<file path="src/rtl/check_node_message_generator.sv">
// Check-node message generator: expands a compressed min-sum row result
// (min, second_min, pos, edge signs) into one check-to-variable message per
// edge, emitted serially on a valid/ready handshake. Only sign and magnitude
// bits are manipulated; there is no floating-point arithmetic.
module check_node_message_generator #(
    parameter int DEGREE = 3,
    parameter int WIDTH  = 32,
    parameter int IDXW   = 2
) (
    input  logic              clk,
    input  logic              rst,
    input  logic              start_row_generation,
    input  logic [WIDTH-1:0]  min_in,
    input  logic [WIDTH-1:0]  second_min_in,
    input  logic [IDXW-1:0]   pos_in,
    input  logic [DEGREE-1:0] sign_in,
    input  logic              msg_ready,
    output logic              msg_valid,
    output logic [WIDTH-1:0]  msg_out,
    output logic [IDXW-1:0]   msg_index,
    output logic              busy,
    output logic              done_row_generation
);

    typedef enum logic [1:0] {StIdle, StEmit, StDone} state_e;

    state_e              state_q;
    logic [WIDTH-2:0]    min_q;
    logic [WIDTH-2:0]    second_min_q;
    logic [IDXW-1:0]     pos_q;
    logic [DEGREE-1:0]   sign_q;
    logic                total_sign_q;

    logic [IDXW-1:0]     next_idx;
    logic                last_edge;

    // Message for edge j: the excluded edge (j == pos) takes second_min, all
    // others take min; sign is the product of the other edges' signs. A zero
    // magnitude always leaves as +0.0. A pos outside 0..DEGREE-1 never matches,
    // so every edge then carries min.
    function automatic logic [WIDTH-1:0] edge_msg(
        input logic [IDXW-1:0]   j,
        input logic [WIDTH-2:0]  mn,
        input logic [WIDTH-2:0]  smn,
        input logic [IDXW-1:0]   p,
        input logic [DEGREE-1:0] s,
        input logic              ts
    );
        logic [WIDTH-2:0] mag;
        logic             sg;
        mag = (j == p) ? smn : mn;
        sg  = ts ^ s[j];
        if (mag == '0) begin
            sg = 1'b0;
        end
        return {sg, mag};
    endfunction

    // Edge counter advance and last-edge detect; msg_index doubles as the counter.
    always_comb begin
        next_idx  = msg_index + IDXW'(1);
        last_edge = (msg_index == IDXW'(DEGREE - 1));
    end

    // Row FSM with capture registers and registered outputs.
    always_ff @(posedge clk) begin
        if (rst) begin
            state_q             <= StIdle;
            min_q               <= '0;
            second_min_q        <= '0;
            pos_q               <= '0;
            sign_q              <= '0;
            total_sign_q        <= 1'b0;
            msg_valid           <= 1'b0;
            msg_out             <= '0;
            msg_index           <= '0;
            busy                <= 1'b0;
            done_row_generation <= 1'b0;
        end else begin
            unique case (state_q)
                StIdle: begin
                    done_row_generation <= 1'b0;
                    if (start_row_generation) begin
                        min_q        <= min_in[WIDTH-2:0];
                        second_min_q <= second_min_in[WIDTH-2:0];
                        pos_q        <= pos_in;
                        sign_q       <= sign_in;
                        total_sign_q <= ^sign_in;
                        // Edge 0 is built straight from the inputs so it is
                        // valid in the cycle right after capture.
                        msg_out      <= edge_msg('0, min_in[WIDTH-2:0],
                                                 second_min_in[WIDTH-2:0],
                                                 pos_in, sign_in, ^sign_in);
                        msg_index    <= '0;
                        msg_valid    <= 1'b1;
                        busy         <= 1'b1;
                        state_q      <= StEmit;
                    end
                end
                StEmit: begin
                    if (msg_valid && msg_ready) begin
                        if (last_edge) begin
                            msg_valid           <= 1'b0;
                            done_row_generation <= 1'b1;
                            state_q             <= StDone;
                        end else begin
                            msg_index <= next_idx;
                            msg_out   <= edge_msg(next_idx, min_q, second_min_q,
                                                  pos_q, sign_q, total_sign_q);
                        end
                    end
                end
                StDone: begin
                    done_row_generation <= 1'b0;
                    busy                <= 1'b0;
                    state_q             <= StIdle;
                end
                default: begin
                    state_q   <= StIdle;
                    msg_valid <= 1'b0;
                    busy      <= 1'b0;
                end
            endcase
        end
    end

endmodule

</file>
<file path="config.mk">
export PLATFORM = asap7
export DESIGN_NAME = check_node_message_generator
export DESIGN_NICKNAME = d
export VERILOG_FILES = /design/src/rtl/check_node_message_generator.sv
export SDC_FILE = /design/constraint.sdc
export NUM_CORES = 1
export LEC_CHECK = 0
export ABC_AREA = 1
export BUFFER_PORTS_ARGS = -buffer_cell BUFx4_ASAP7_75t_R
export CORE_MARGIN = 1
export CORE_UTILIZATION = 58
export CORNER = TC
export CTS_CLUSTER_DIAMETER = 50
export DETAILED_ROUTE_END_ITERATION = 8
export HOLD_SLACK_MARGIN = 8.0
export PLACE_DENSITY = 0.88
export SLEW_MARGIN = 20
export SYNTH_ARGS = -nofsm -noshare
export SYNTH_HDL_FRONTEND = slang
export SYNTH_SLANG_ARGS = --single-unit
</file>
<file path="constraint.sdc">
# times in ps, capacitances in fF
create_clock -name clk -period 350 [get_ports clk]
set_clock_uncertainty 10 [all_clocks]
set_input_delay 52.5 -clock clk [delete_from_list [all_inputs] [get_ports clk]]
set_output_delay 52.5 -clock clk [all_outputs]
set_load 3 [all_outputs]
</file>
After elaboration in Yosys (flattened, before gate mapping)
Index checks and enable logic that the tools add are counted.
{"block": "word_totals", "register_bits": 107, "ram_bits": 0, "elab_cells": 66, "rom_bits": 0, "n_memories": 0, "latchBits": 0}
{"block": "op_classes", "shifts": 0, "n_eq_ne": 8, "multipliers": 0, "n_mux": 26, "addsub": 1, "bitwise": 4, "n_div": 0, "reduce_logical": 15, "n_lt_le_gt_ge": 1}
{"operator": "$mux W32", "count": 3}
{"operator": "$pmux W32 S2", "count": 1}
{"operator": "$logic_not A31 Y1", "count": 2}
{"operator": "$mux W31", "count": 2}
{"operator": "$mux W2", "count": 6}
{"operator": "$mux W1", "count": 8}
{"operator": "$ne A2 B2 Y1 const B", "count": 4}
{"operator": "$pmux W2 S2", "count": 2}
{"operator": "$reduce_and A4 Y1", "count": 2}
{"operator": "$reduce_and A3 Y1", "count": 2}
{"operator": "$eq A2 B2 Y1 const B", "count": 2}
{"operator": "$logic_not A2 Y1", "count": 2}
{"operator": "$pmux W1 S2", "count": 2}
{"operator": "$reduce_and A2 Y1", "count": 2}
{"operator": "$reduce_bool A2 Y1", "count": 2}
{"operator": "$lt A2 B3 Y1 const B", "count": 1}
{"operator": "$pmux W1 S3", "count": 1}
{"operator": "$reduce_xor A3 Y1", "count": 1}
{"operator": "$add A2 B1 Y2 const B", "count": 1}
{"operator": "$bmux W1 S2", "count": 1}
{"operator": "$eq A2 B1 Y1 const B", "count": 1}
{"operator": "$eq A2 B2 Y1", "count": 1}
{"operator": "$not A1 Y1", "count": 2}
{"operator": "$reduce_or A2 Y1", "count": 1}
{"operator": "other kinds (2)", "count": 3}

Longest topological paths before layout
Gate-level depths: netlist (run 1).
{"block": "logic_depth", "ltp_word": 8, "ltp_mapped": 13, "ltp_nobuf": 11}

Worst setup path after synthesis (run 1)
No wires, ideal clock.
{"block": "synth_timing", "kind": "flip-flop to flip-flop", "start": "reg msg_index[0]", "end": "reg msg_out[31]", "required_time_ps": 319.4, "path_slack_ps": 13.7, "stages_incl_launch_ff": 13, "setup_ps": 20.6, "arrival_time_ps": 305.7, "period_less_slack_ps": 336.3, "cell_sequence": "DFFHQNx1 > BUFx6f > XOR2x2 > AOI21x1 > NAND2x2 > BUFx12f > OAI21x1 > NOR2x1 > NAND2x1 > NOR2x1 > NAND2x1 > OAI21x1 > AOI21x1"}
{"block": "synth_between", "elab_chain_cells": 8, "word_cells_on_any_way": 14}
{"element": "from (decl)", "line": "20", "text": "output logic [IDXW-1:0] msg_index,"}
{"element": "from (signal assigned)", "line": "107", "text": "msg_index <= next_idx;"}
{"element": "$add A2 B1 Y2", "line": "61", "text": "next_idx = msg_index + IDXW'(1);"}
{"element": "$eq A2 B2 Y1 / $bmux W1 S2 (equally long branches)", "line": "51, 52"}
{"element": "$mux W31 / $mux W1 (equally long branches)", "line": "51, 52"}
{"element": "$logic_not A31 Y1 / $xor A1 B1 Y1 (equally long branches)", "line": "53, 52"}
{"element": "$mux W1", "line": "53", "text": "if (mag == '0) begin"}
{"element": "$mux W32", "line": "102", "text": "if (last_edge) begin"}
{"element": "$mux W32", "line": "101", "text": "if (msg_valid && msg_ready) begin"}
{"element": "$pmux W32 S2", "line": "80", "text": "unique case (state_q)"}
{"element": "to (signal assigned)", "line": "91", "text": "msg_out <= edge_msg('0, min_in[WIDTH-2:0],"}
{"element": "to (signal assigned)", "line": "108", "text": "msg_out <= edge_msg(next_idx, min_q, second_min_q,"}
{"element": "to (decl)", "line": "19", "text": "output logic [WIDTH-1:0] msg_out,"}
Several ways; a longest one is shown, not always the timed one. The select of a mux whose other input is x is not followed.
A chain may end at the register's enable or synchronous reset.

Worst setup path after layout (run 1)
{"block": "layout_timing", "start": "reg msg_index[0]", "end": "reg msg_out[10]"}
{"block": "layout_between", "elab_chain_cells": 6, "word_cells_on_any_way": 9}
{"element": "$add A2 B1 Y2", "line": "61"}
{"element": "$eq A2 B2 Y1", "line": "51", "text": "mag = (j == p) ? smn : mn;"}
{"element": "$mux W31", "line": "51"}
{"element": "$mux W32", "line": "102"}
{"element": "$mux W32", "line": "101"}
{"element": "$pmux W32 S2", "line": "80"}
Several ways; a longest one is shown, not always the timed one. The select of a mux whose other input is x is not followed.

==> results.py, run 1 <==
metrics = {
    "outcome": {
        "outcome": "completed",
    },
    "global_routing": {
        "grt_pass1_wl_um": 3160,
        "grt_pass1_vias": 6745,
        "grt_overflow": 0,
        "grt_max_degree": 88,
        "grt.total_usage_pct": 11.7,
    },
    "clock_network": {
        "cts_tree": "done",
        "cts_buffer_depth": 2,
        "htreeDepth": 3,
        "cts_sinks": 107,
        "cts_buffers": 9,
        "insertion_delay_ps": 67,
        "clkTransAtPathRegs_ps": 31,
        "cts-root-buf": "BUFx4",
    },
    "layout": {
        "nets": 937,
        "final_cell_mix": "116 x BUFx4, 106 x DFFHQNx1, 103 x AO21x1",
        "drive_above_1_share_pct": 36.8,
        "diodes": 0,
        "area_growth_pct": 20.0,
        "final_common_cell": "BUFx4",
    },
    "route": {
        "via_count": 6927,
        "dr_wl_m4_um": 202,
        "m2_length_um": 669,
        "drc": 0,
        "wl_m3_um": 988,
        "wl_um": 1940,
        "wl_per_cell_um": 2.02,
        "viasPerCell": 7.22,
        "ant_nets": 0,
        "drtIter0Drc": 106,
        "dr.pass1.iters": 4,
    },
    "floorplan": {
        "fp.dieW_um": 14.3,
        "num_rows": 45,
        "die_h_um": 14.3,
        "core_sq_um": 149,
        "initial_core_util_pct": 58.9,
        "die-area_sq_um": 204,
        "pin_count": 110,
    },
    "place": {
        "io_buffers": 107,
        "gp_congestion": 0.552,
        "dp_hpwl_um": 1340,
    },
    "power": {
        "seq_power_share_pct": 43.6,
        "p_leak_nw": 89.8,
        "switching_power_mw": 0.312,
        "switching_share_pct": 32.3,
        "clkPwrFrac_pct": 23.0,
        "powerDensity_nw_per_um2": 9180,
        "intPower_mw": 0.654,
        "p_comb_share_pct": 33.4,
        "irDropWorstVdd_mv": 2.64,
    },
    "setup_path": {
        "crit_chain": "BUFx3 -> INVx1 -> NOR2x1 -> OR3x1 -> AND2x2 -> INVx2 -> BUFx6f -> AOI21x1",
        "worstSetupEndpointType": "register",
        "crit_arrival_ps": 385,
        "worstSetupPathType": "register to register",
        "cp_max_fo": 31,
        "slowest_stage": "DFFHQNx2",
        "critPathLaunchType": "register",
        "required_ps": 401,
        "critPathMaxStageDelay_ps": 79,
    },
    "job": {
        "drv_cap": 0,
    },
    "sta": {
        "layout_min_cycle_time_ps": 334,
        "period_share_pct": 95.5,
        "rsz0062_at_grt": "no",
        "setup_viol": 0,
        "worstMarginPinSlew_ps": 170,
        "hold_viol": 0,
        "report.final.slew_viol_count": 0,
        "setup_tns_ps": 0,
        "clock.fmax_mhz": 2990,
        "relSlewSlack_pct": 46.7,
        "fin_hold_ws_ps": 12.6,
    },
    "logic_synthesis": {
        "synth.net_count": 801,
        "syn_area_sq_um": 87.7,
        "avgSynthCellArea_sq_um": 0.121,
        "yosys_warnings": 1,
        "synth-seq-cells": 107,
        "synth_cell_types": 23,
        "syn_inst": 728,
        "synthArstFlopShare_pct": 0,
        "ys_seq_area_share_pct": 35.6,
        "synthFlopType": "DFFHQNx1",
    },
    "worst_hold_path": {
        "min_path_type": "primary input to register",
    },
}
-- cell usage after synthesis, types with 2 or more instances --
cell type  number  area share, %
DFFHQNx1      107             36
OA21x2         90             10
NOR2x1         62            6.2
OA211x2        20            2.7
XNOR2x2         2           0.37
BUFx2          50            4.2
AOI21x1        41            5.5
AND2x2          4           0.40
XOR2x2          4           0.73
NAND2x1        45            4.5
INVx1          93            4.6
AO21x1        103             10
AND4x1          7           0.81
OAI21x1        84             11
BUFx12f         2           0.60
AND3x1          4           0.40
NAND3x1         4           0.73
-- critical path, delay by kind of cell, from the launching register on --
kind / cells / cell delay [ps]
DFF: 1 / 79
and+or+nand+nor: 3 / 93
buffers and inverters: 4 / 113
AOI/OAI and AO/OA: 1 / 20
-- registers in the layout (all words and copies together), names as in the netlist --
| name | count |
|---|---|
| msg_out | 32 |
| msg_valid | 1 |
| msg_index | 2 |
| state_q | 2 |
| busy | 1 |
| pos_q | 2 |
| total_sign_q | 1 |
| second_min_q | 31 |
| done_row_generation | 1 |
| sign_q | 3 |
| min_q | 31 |
-- final timing paths --
path,startpoint,end,slack [ps],cells past startpoint
worst min-delay path,second_min_in[3],second_min_q[3],13,2
worst min register to register,min_q[23],min_q[23],44,1
worst max register to register,msg_index[0],msg_out[10],16,8
worst max-delay path,msg_index[0],msg_out[10],16,8
-- metal layers --
layer	GRT usage, %	vias to the layer above	part of all wire [%]
M7	0	-	0
M6	0	0	0
M5	3.97	0	4.1
M4	2.18	76	10
M3	24.6	486	51
M2	25.7	3667	34
M1	-	2698	-
-- power by group through the flow --
stage                     combinational, mW  clock [mW]  sequential (mW)
final                                 0.322       0.222            0.421
after global routing                  0.336       0.232            0.423
after CTS                             0.321       0.222            0.421
after detailed placement              0.311           0            0.436
after global placement                0.308           0            0.435
after floorplan                       0.242           0            0.434
-- kinds of logic (layout without fill, tap and decap cells) --
family,count (synthesis),in the layout,synth area share [%]
buf+inv,146,287,9.56
xor+xnor,7,7,1.30
compound gates,340,340,40.3
simple gates,128,128,13.3
flops,107,107,35.6
-- through the flow --
step                power (mW)  utilization (%)  cell area [sq um]  worst slack [ps]  cells
finish                   0.966             70.7                105              15.8    959
global route             0.990             70.7                105              5.54    959
CTS                      0.964             70.6                105              13.4    958
detailed placement       0.748             67.1                100              14.6    899
global placement         0.744             67.1                100              15.1    899
floorplan                0.675                -               87.7              13.7    728
-- final cells by class --
type,instances,area (sq um)
inverters,93,4.14
flip-flops and latches,107,31.2
fillers,711,43.7
well taps,90,2.62
clock buffers,14,1.87
multi-input cells,475,48.1
repair buffers,178,17.1
clock inverters,2,0.146
-- timing repair --
item / in CTS / in global routing
resized for setup: 0 / 2
setup endpoints to repair: 0 / 1
hold endpoints to repair: 43 / 1
setup buffers: 0 / 0
hold buffers: 43 / 1
Note: power is estimated with default switching activity, not from simulation.
==> run 2: changes to the inputs <==
==> constraint.sdc (replaced) <==
# times in ps, capacitances in fF
create_clock -name clk -period 350 [get_ports clk]
set_clock_uncertainty 10 [all_clocks]
set_input_delay 70 -clock clk [delete_from_list [all_inputs] [get_ports clk]]
set_output_delay 70 -clock clk [all_outputs]
set_load 3 [all_outputs]
==> results.py, run 2 (same netlist as run 1, synthesis figures left out) <==
metrics = {
    "layout": {
        "drive_above_1_share_pct": 33.4,
        "nets": 892,
        "final_cell_mix": "116 x BUFx4, 106 x DFFHQNx1, 103 x AO21x1",
        "diodes": 0,
        "area_growth_pct": 16.4,
        "largest_register_ffs": 32,
        "final_common_cell": "BUFx4",
        "top_register": "msg_out",
        "top_regs": "msg_out (32), min_q (31), second_min_q (31)",
    },
    "setup_path": {
        "crit_arrival_ps": 378,
        "worstSetupPathType": "register to register",
        "required_ps": 395,
        "cp_max_fo": 13,
        "worstSetupEndpointType": "register",
        "critPathLaunchType": "register",
    },
    "sta": {
        "fin_ws_ps": 16.7,
        "setup_viol": 0,
        "worstMarginPinSlew_ps": 147,
        "clock.fmax_mhz": 3000,
        "relSlewSlack_pct": 53.9,
        "setup_tns_ps": 0,
        "fin_hold_ws_ps": 19.0,
        "period_share_pct": 95.2,
        "report.final.slew_viol_count": 0,
        "rsz0062_at_grt": "no",
        "layout_min_cycle_time_ps": 333,
        "hold_viol": 0,
    },
    "floorplan": {
        "die_h_um": 14.3,
        "num_rows": 45,
        "pin_count": 110,
        "core_sq_um": 149,
        "die-area_sq_um": 204,
        "initial_core_util_pct": 58.9,
        "fp.dieW_um": 14.3,
    },
    "clock_network": {
        "cts_tree": "done",
        "cts_sinks": 107,
        "cts_buffer_depth": 2,
        "htreeDepth": 3,
        "clkTransAtPathRegs_ps": 31,
        "cts-root-buf": "BUFx4",
        "cts_hold_buf": 0,
        "insertion_delay_ps": 68,
        "cts_buffers": 9,
    },
    "power": {
        "intPower_mw": 0.648,
        "total_power_mw": 0.958,
        "switching_share_pct": 32.4,
        "p_leak_nw": 87.1,
        "p_comb_share_pct": 32.8,
        "switching_power_mw": 0.310,
        "powerDensity_nw_per_um2": 9380,
        "clkPwrFrac_pct": 23.2,
        "seq_power_share_pct": 43.9,
        "irDropWorstVdd_mv": 2.97,
    },
    "route": {
        "drc": 0,
        "drtIter0Drc": 145,
        "viasPerCell": 7.29,
        "ant_nets": 0,
        "wl_um": 1880,
        "via_count": 6665,
        "wl_per_cell_um": 2.05,
        "dr.pass1.iters": 3,
    },
    "worst_hold_path": {
        "min_path_type": "primary input to register",
    },
    "global_routing": {
        "grt_most_used_layer": "M2",
        "grt_use_m2_pct": 25.1,
        "grt_util_m4_pct": 2.70,
        "grt_overflow": 0,
        "grt_pass1_vias": 6411,
        "grt_pass1_wl_um": 3020,
        "grtUsagem3_pct": 22.5,
        "grt_max_degree": 88,
        "grt.total_usage_pct": 11.2,
    },
    "place": {
        "io_buffers": 107,
        "dp_hpwl_um": 1350,
        "place_ws_ps": 13.5,
        "gp_congestion": 0.551,
    },
    "outcome": {
        "outcome": "completed",
    },
    "job": {
        "drv_cap": 0,
    },
}
==> run 2: changes by cell type in the layout (fill, tap and decap cells not counted), sizes merged <==
cell	previous run	this run
BUF	192	147
==> run 2: per-layer routing <==
metal	wire (um)	vias to the layer above
M5	93	0
M6	0	0
M7	0	-
M4	214	88
M3	912	476
M1	-	2608
M2	655	3493
==> run 2: critical path: stages (launching register included) <==
cell and delay, ps:
DFFHQNx2 75, XNOR2x2 44, OAI21x1 29, BUFx6f 35
OAI21x1 14, NAND2x1 21, NOR2x1 17, NAND2x1 16
NOR2x1 16, NAND2x1 17, OAI21x1 12, AOI21x1 13
==> run 2: final timing paths <==
kind	start	endpoint	slack [ps]	cells past startpoint
max	msg_index[0]	msg_out[31]	17	11
min	min_in[19]	min_q[19]	19	2
max reg2reg	msg_index[0]	msg_out[31]	17	11
min reg2reg	min_q[23]	min_q[23]	44	1
==> run 2: area by class of cell <==
cell class,count,area [sq um]
clock buffer,14,1.87
clock inverter,2,0.146
fill,771,46.8
inverter,93,4.14
multi-input combinational,475,48.1
sequential,107,31.2
tap,90,2.62
timing repair buffer,133,14.0
==> run 2: power groups by stage <==
stage	Clock, mW	Combinational, mW	Sequential (mW)
floorplan	0	0.242	0.434
global placement	0	0.309	0.435
detailed placement	0	0.312	0.436
CTS	0.222	0.314	0.421
global route	0.233	0.328	0.423
finish	0.223	0.314	0.421
==> run 2: stage by stage <==
stage	std cells	instance area, sq um	utilization (%)
after global routing	914	102	68.6
after global placement	898	100	67.2
after detailed placement	898	100	67.2
final	914	102	68.6
after floorplan	728	87.7	-
after CTS	914	102	68.6
==> run 2: what timing repair did <==
item,in CTS,in global routing
endpoints found under the setup margin,0,1
setup buffers,0,0
resized for setup,0,1
==> run 3: changes to the inputs <==
--- a/config.mk
+++ b/config.mk
@@ -8,12 +8,12 @@
 export ABC_AREA = 1
 export BUFFER_PORTS_ARGS = -buffer_cell BUFx4_ASAP7_75t_R
 export CORE_MARGIN = 1
-export CORE_UTILIZATION = 58
+export CORE_UTILIZATION = 60
 export CORNER = TC
 export CTS_CLUSTER_DIAMETER = 50
 export DETAILED_ROUTE_END_ITERATION = 8
 export HOLD_SLACK_MARGIN = 8.0
-export PLACE_DENSITY = 0.88
+export PLACE_DENSITY = 0.9
 export SLEW_MARGIN = 20
 export SYNTH_ARGS = -nofsm -noshare
 export SYNTH_HDL_FRONTEND = slang
==> constraint.sdc (replaced) <==
# times in ps, capacitances in fF
create_clock -name clk -period 430 [get_ports clk]
set_clock_uncertainty 10 [all_clocks]
set_input_delay 86 -clock clk [delete_from_list [all_inputs] [get_ports clk]]
set_output_delay 86 -clock clk [all_outputs]
set_load 3 [all_outputs]
==> results.py, run 3 (same netlist as run 1, synthesis figures left out) <==
metrics = {
    "sta": {
        "fin_ws_ps": 28.5,
        "setup_tns_ps": 0,
        "layout_min_cycle_time_ps": 402,
        "worstMarginPinSlew_ps": 227,
        "report.final.slew_viol_count": 0,
        "relSlewSlack_pct": 29.0,
        "fin_hold_ws_ps": 34.5,
        "period_share_pct": 93.4,
        "hold_viol": 0,
        "setup_viol": 0,
        "rsz0062_at_grt": "no",
        "clock.fmax_mhz": 2490,
    },
    "power": {
        "irDropWorstVdd_mv": 2.38,
        "p_leak_nw": 84.6,
        "powerDensity_nw_per_um2": 7690,
    },
    "setup_path": {
        "r2r-start": "msg_index[0]",
        "crit_arrival_ps": 446,
        "worstSetupPathType": "register to register",
        "rrSetupSlack_ps": 28,
        "critPathLaunchType": "register",
        "cp-startpoint": "msg_index[0]",
        "critPathMaxStageDelay_ps": 82,
        "r2r-end": "msg_out[31]",
        "cp_max_fo": 15,
        "required_ps": 474,
        "slowest_stage": "DFFHQNx1",
        "cp_top_family": "simple AND/OR/NAND/NOR gates",
        "worstSetupEndpointType": "register",
        "crit_chain": "XOR2x2 -> AOI21x1 -> NAND2x2 -> BUFx6f -> OAI21x1 -> NOR2x1 -> NAND2x1 -> NOR2x1 -> NAND2x1 -> OAI21x1 -> AOI21x1",
        "crit_buf_inv": 1,
        "reg2regPathDepth": 11,
        "worstSetupEndpoint": "msg_out[31]",
        "crit_cells": 11,
    },
    "layout": {
        "drive_above_1_share_pct": 32.5,
        "diodes": 0,
        "final_common_cell": "BUFx4",
        "area_growth_pct": 14.8,
        "top_register": "msg_out",
        "nets": 883,
        "top_regs": "msg_out (32), min_q (31), second_min_q (31)",
        "largest_register_ffs": 32,
        "post-route-util_pct": 70.4,
        "final_cell_mix": "116 x BUFx4, 107 x DFFHQNx1, 103 x AO21x1",
    },
    "route": {
        "dr_wl_m4_um": 215,
        "via_count": 6645,
        "wl_um": 1870,
        "ant_nets": 0,
        "wl_m3_um": 943,
        "m2_length_um": 633,
        "wl_per_cell_um": 2.07,
        "dr.pass1.iters": 3,
        "drc": 0,
        "drtIter0Drc": 158,
        "viasPerCell": 7.36,
    },
    "floorplan": {
        "pin_count": 110,
        "initial_core_util_pct": 61.3,
        "die-area_sq_um": 199,
        "fp.dieW_um": 14.1,
        "core_sq_um": 143,
        "num_rows": 44,
        "die_h_um": 14.1,
    },
    "global_routing": {
        "grt_pass1_wl_um": 3030,
        "grt.total_usage_pct": 11.8,
        "grt_max_degree": 88,
        "grt_overflow": 0,
        "grt_pass1_vias": 6446,
    },
    "worst_hold_path": {
        "min_path_type": "primary input to register",
        "min_from": "min_in[3]",
    },
    "clock_network": {
        "clkTransAtPathRegs_ps": 33,
        "cts_buffers": 9,
        "cts_setup_buffers": 0,
        "cts_tree": "done",
        "htreeDepth": 3,
        "cts_resized": 0,
        "cts_buffer_depth": 2,
        "cts-root-buf": "BUFx4",
        "cts_hold_buf": 0,
        "cts_sinks": 107,
        "insertion_delay_ps": 67,
    },
    "job": {
        "drv_cap": 0,
    },
    "outcome": {
        "outcome": "completed",
    },
    "place": {
        "dp_hpwl_um": 1320,
        "io_buffers": 107,
        "gp_congestion": 0.552,
        "place_ws_ps": 33.6,
    },
}
## run 3: per-stage QoR
step	instance area, sq um	std cells	total power, mW
finish	101	903	0.774
detailed placement	98.7	887	0.604
floorplan	87.7	728	0.550
CTS	101	903	0.774
global route	101	903	0.794
global placement	98.7	887	0.600
## run 3: routing by layer
metal	global-route usage [%]	up-vias
M7	0	-
M6	0	0
M5	3.67	2
M4	2.25	74
M3	25.3	478
M2	26.0	3501
M1	-	2590
## run 3: how the worst min path moves through the flow
| stage | slack [ps] | endpoint | cells after the start |
|---|---|---|---|
| 5_1_grt | 31 | min_q[19] | 2 |
| 4_1_cts | 34 | min_q[19] | 2 |
| 6_report | 34 | min_q[3] | 2 |
| 2_1_floorplan | 44 | second_min_q[22] | 1 |
| 3_3_place_gp | 45 | min_q[29] | 1 |
| 3_5_place_dp | 46 | min_q[23] | 1 |
## run 3: area by class of cell
type / instances / area, sq um
Sequential cell: 107 / 31.2
Tap cell: 88 / 2.57
Timing Repair Buffer: 124 / 12.6
Fill cell: 727 / 42.4
Inverter: 93 / 4.14
Multi-Input combinational cell: 475 / 48.1
Clock buffer: 12 / 1.68
Clock inverter: 4 / 0.335
## run 3: power by group
group          switching [mW]  total [mW]  internal [mW]  leakage (nW)
Sequential             0.0156       0.343          0.327          24.2
Combinational           0.138       0.251          0.113          57.8
Clock                   0.102       0.181         0.0796          2.62
Total                   0.255       0.774          0.519          84.6
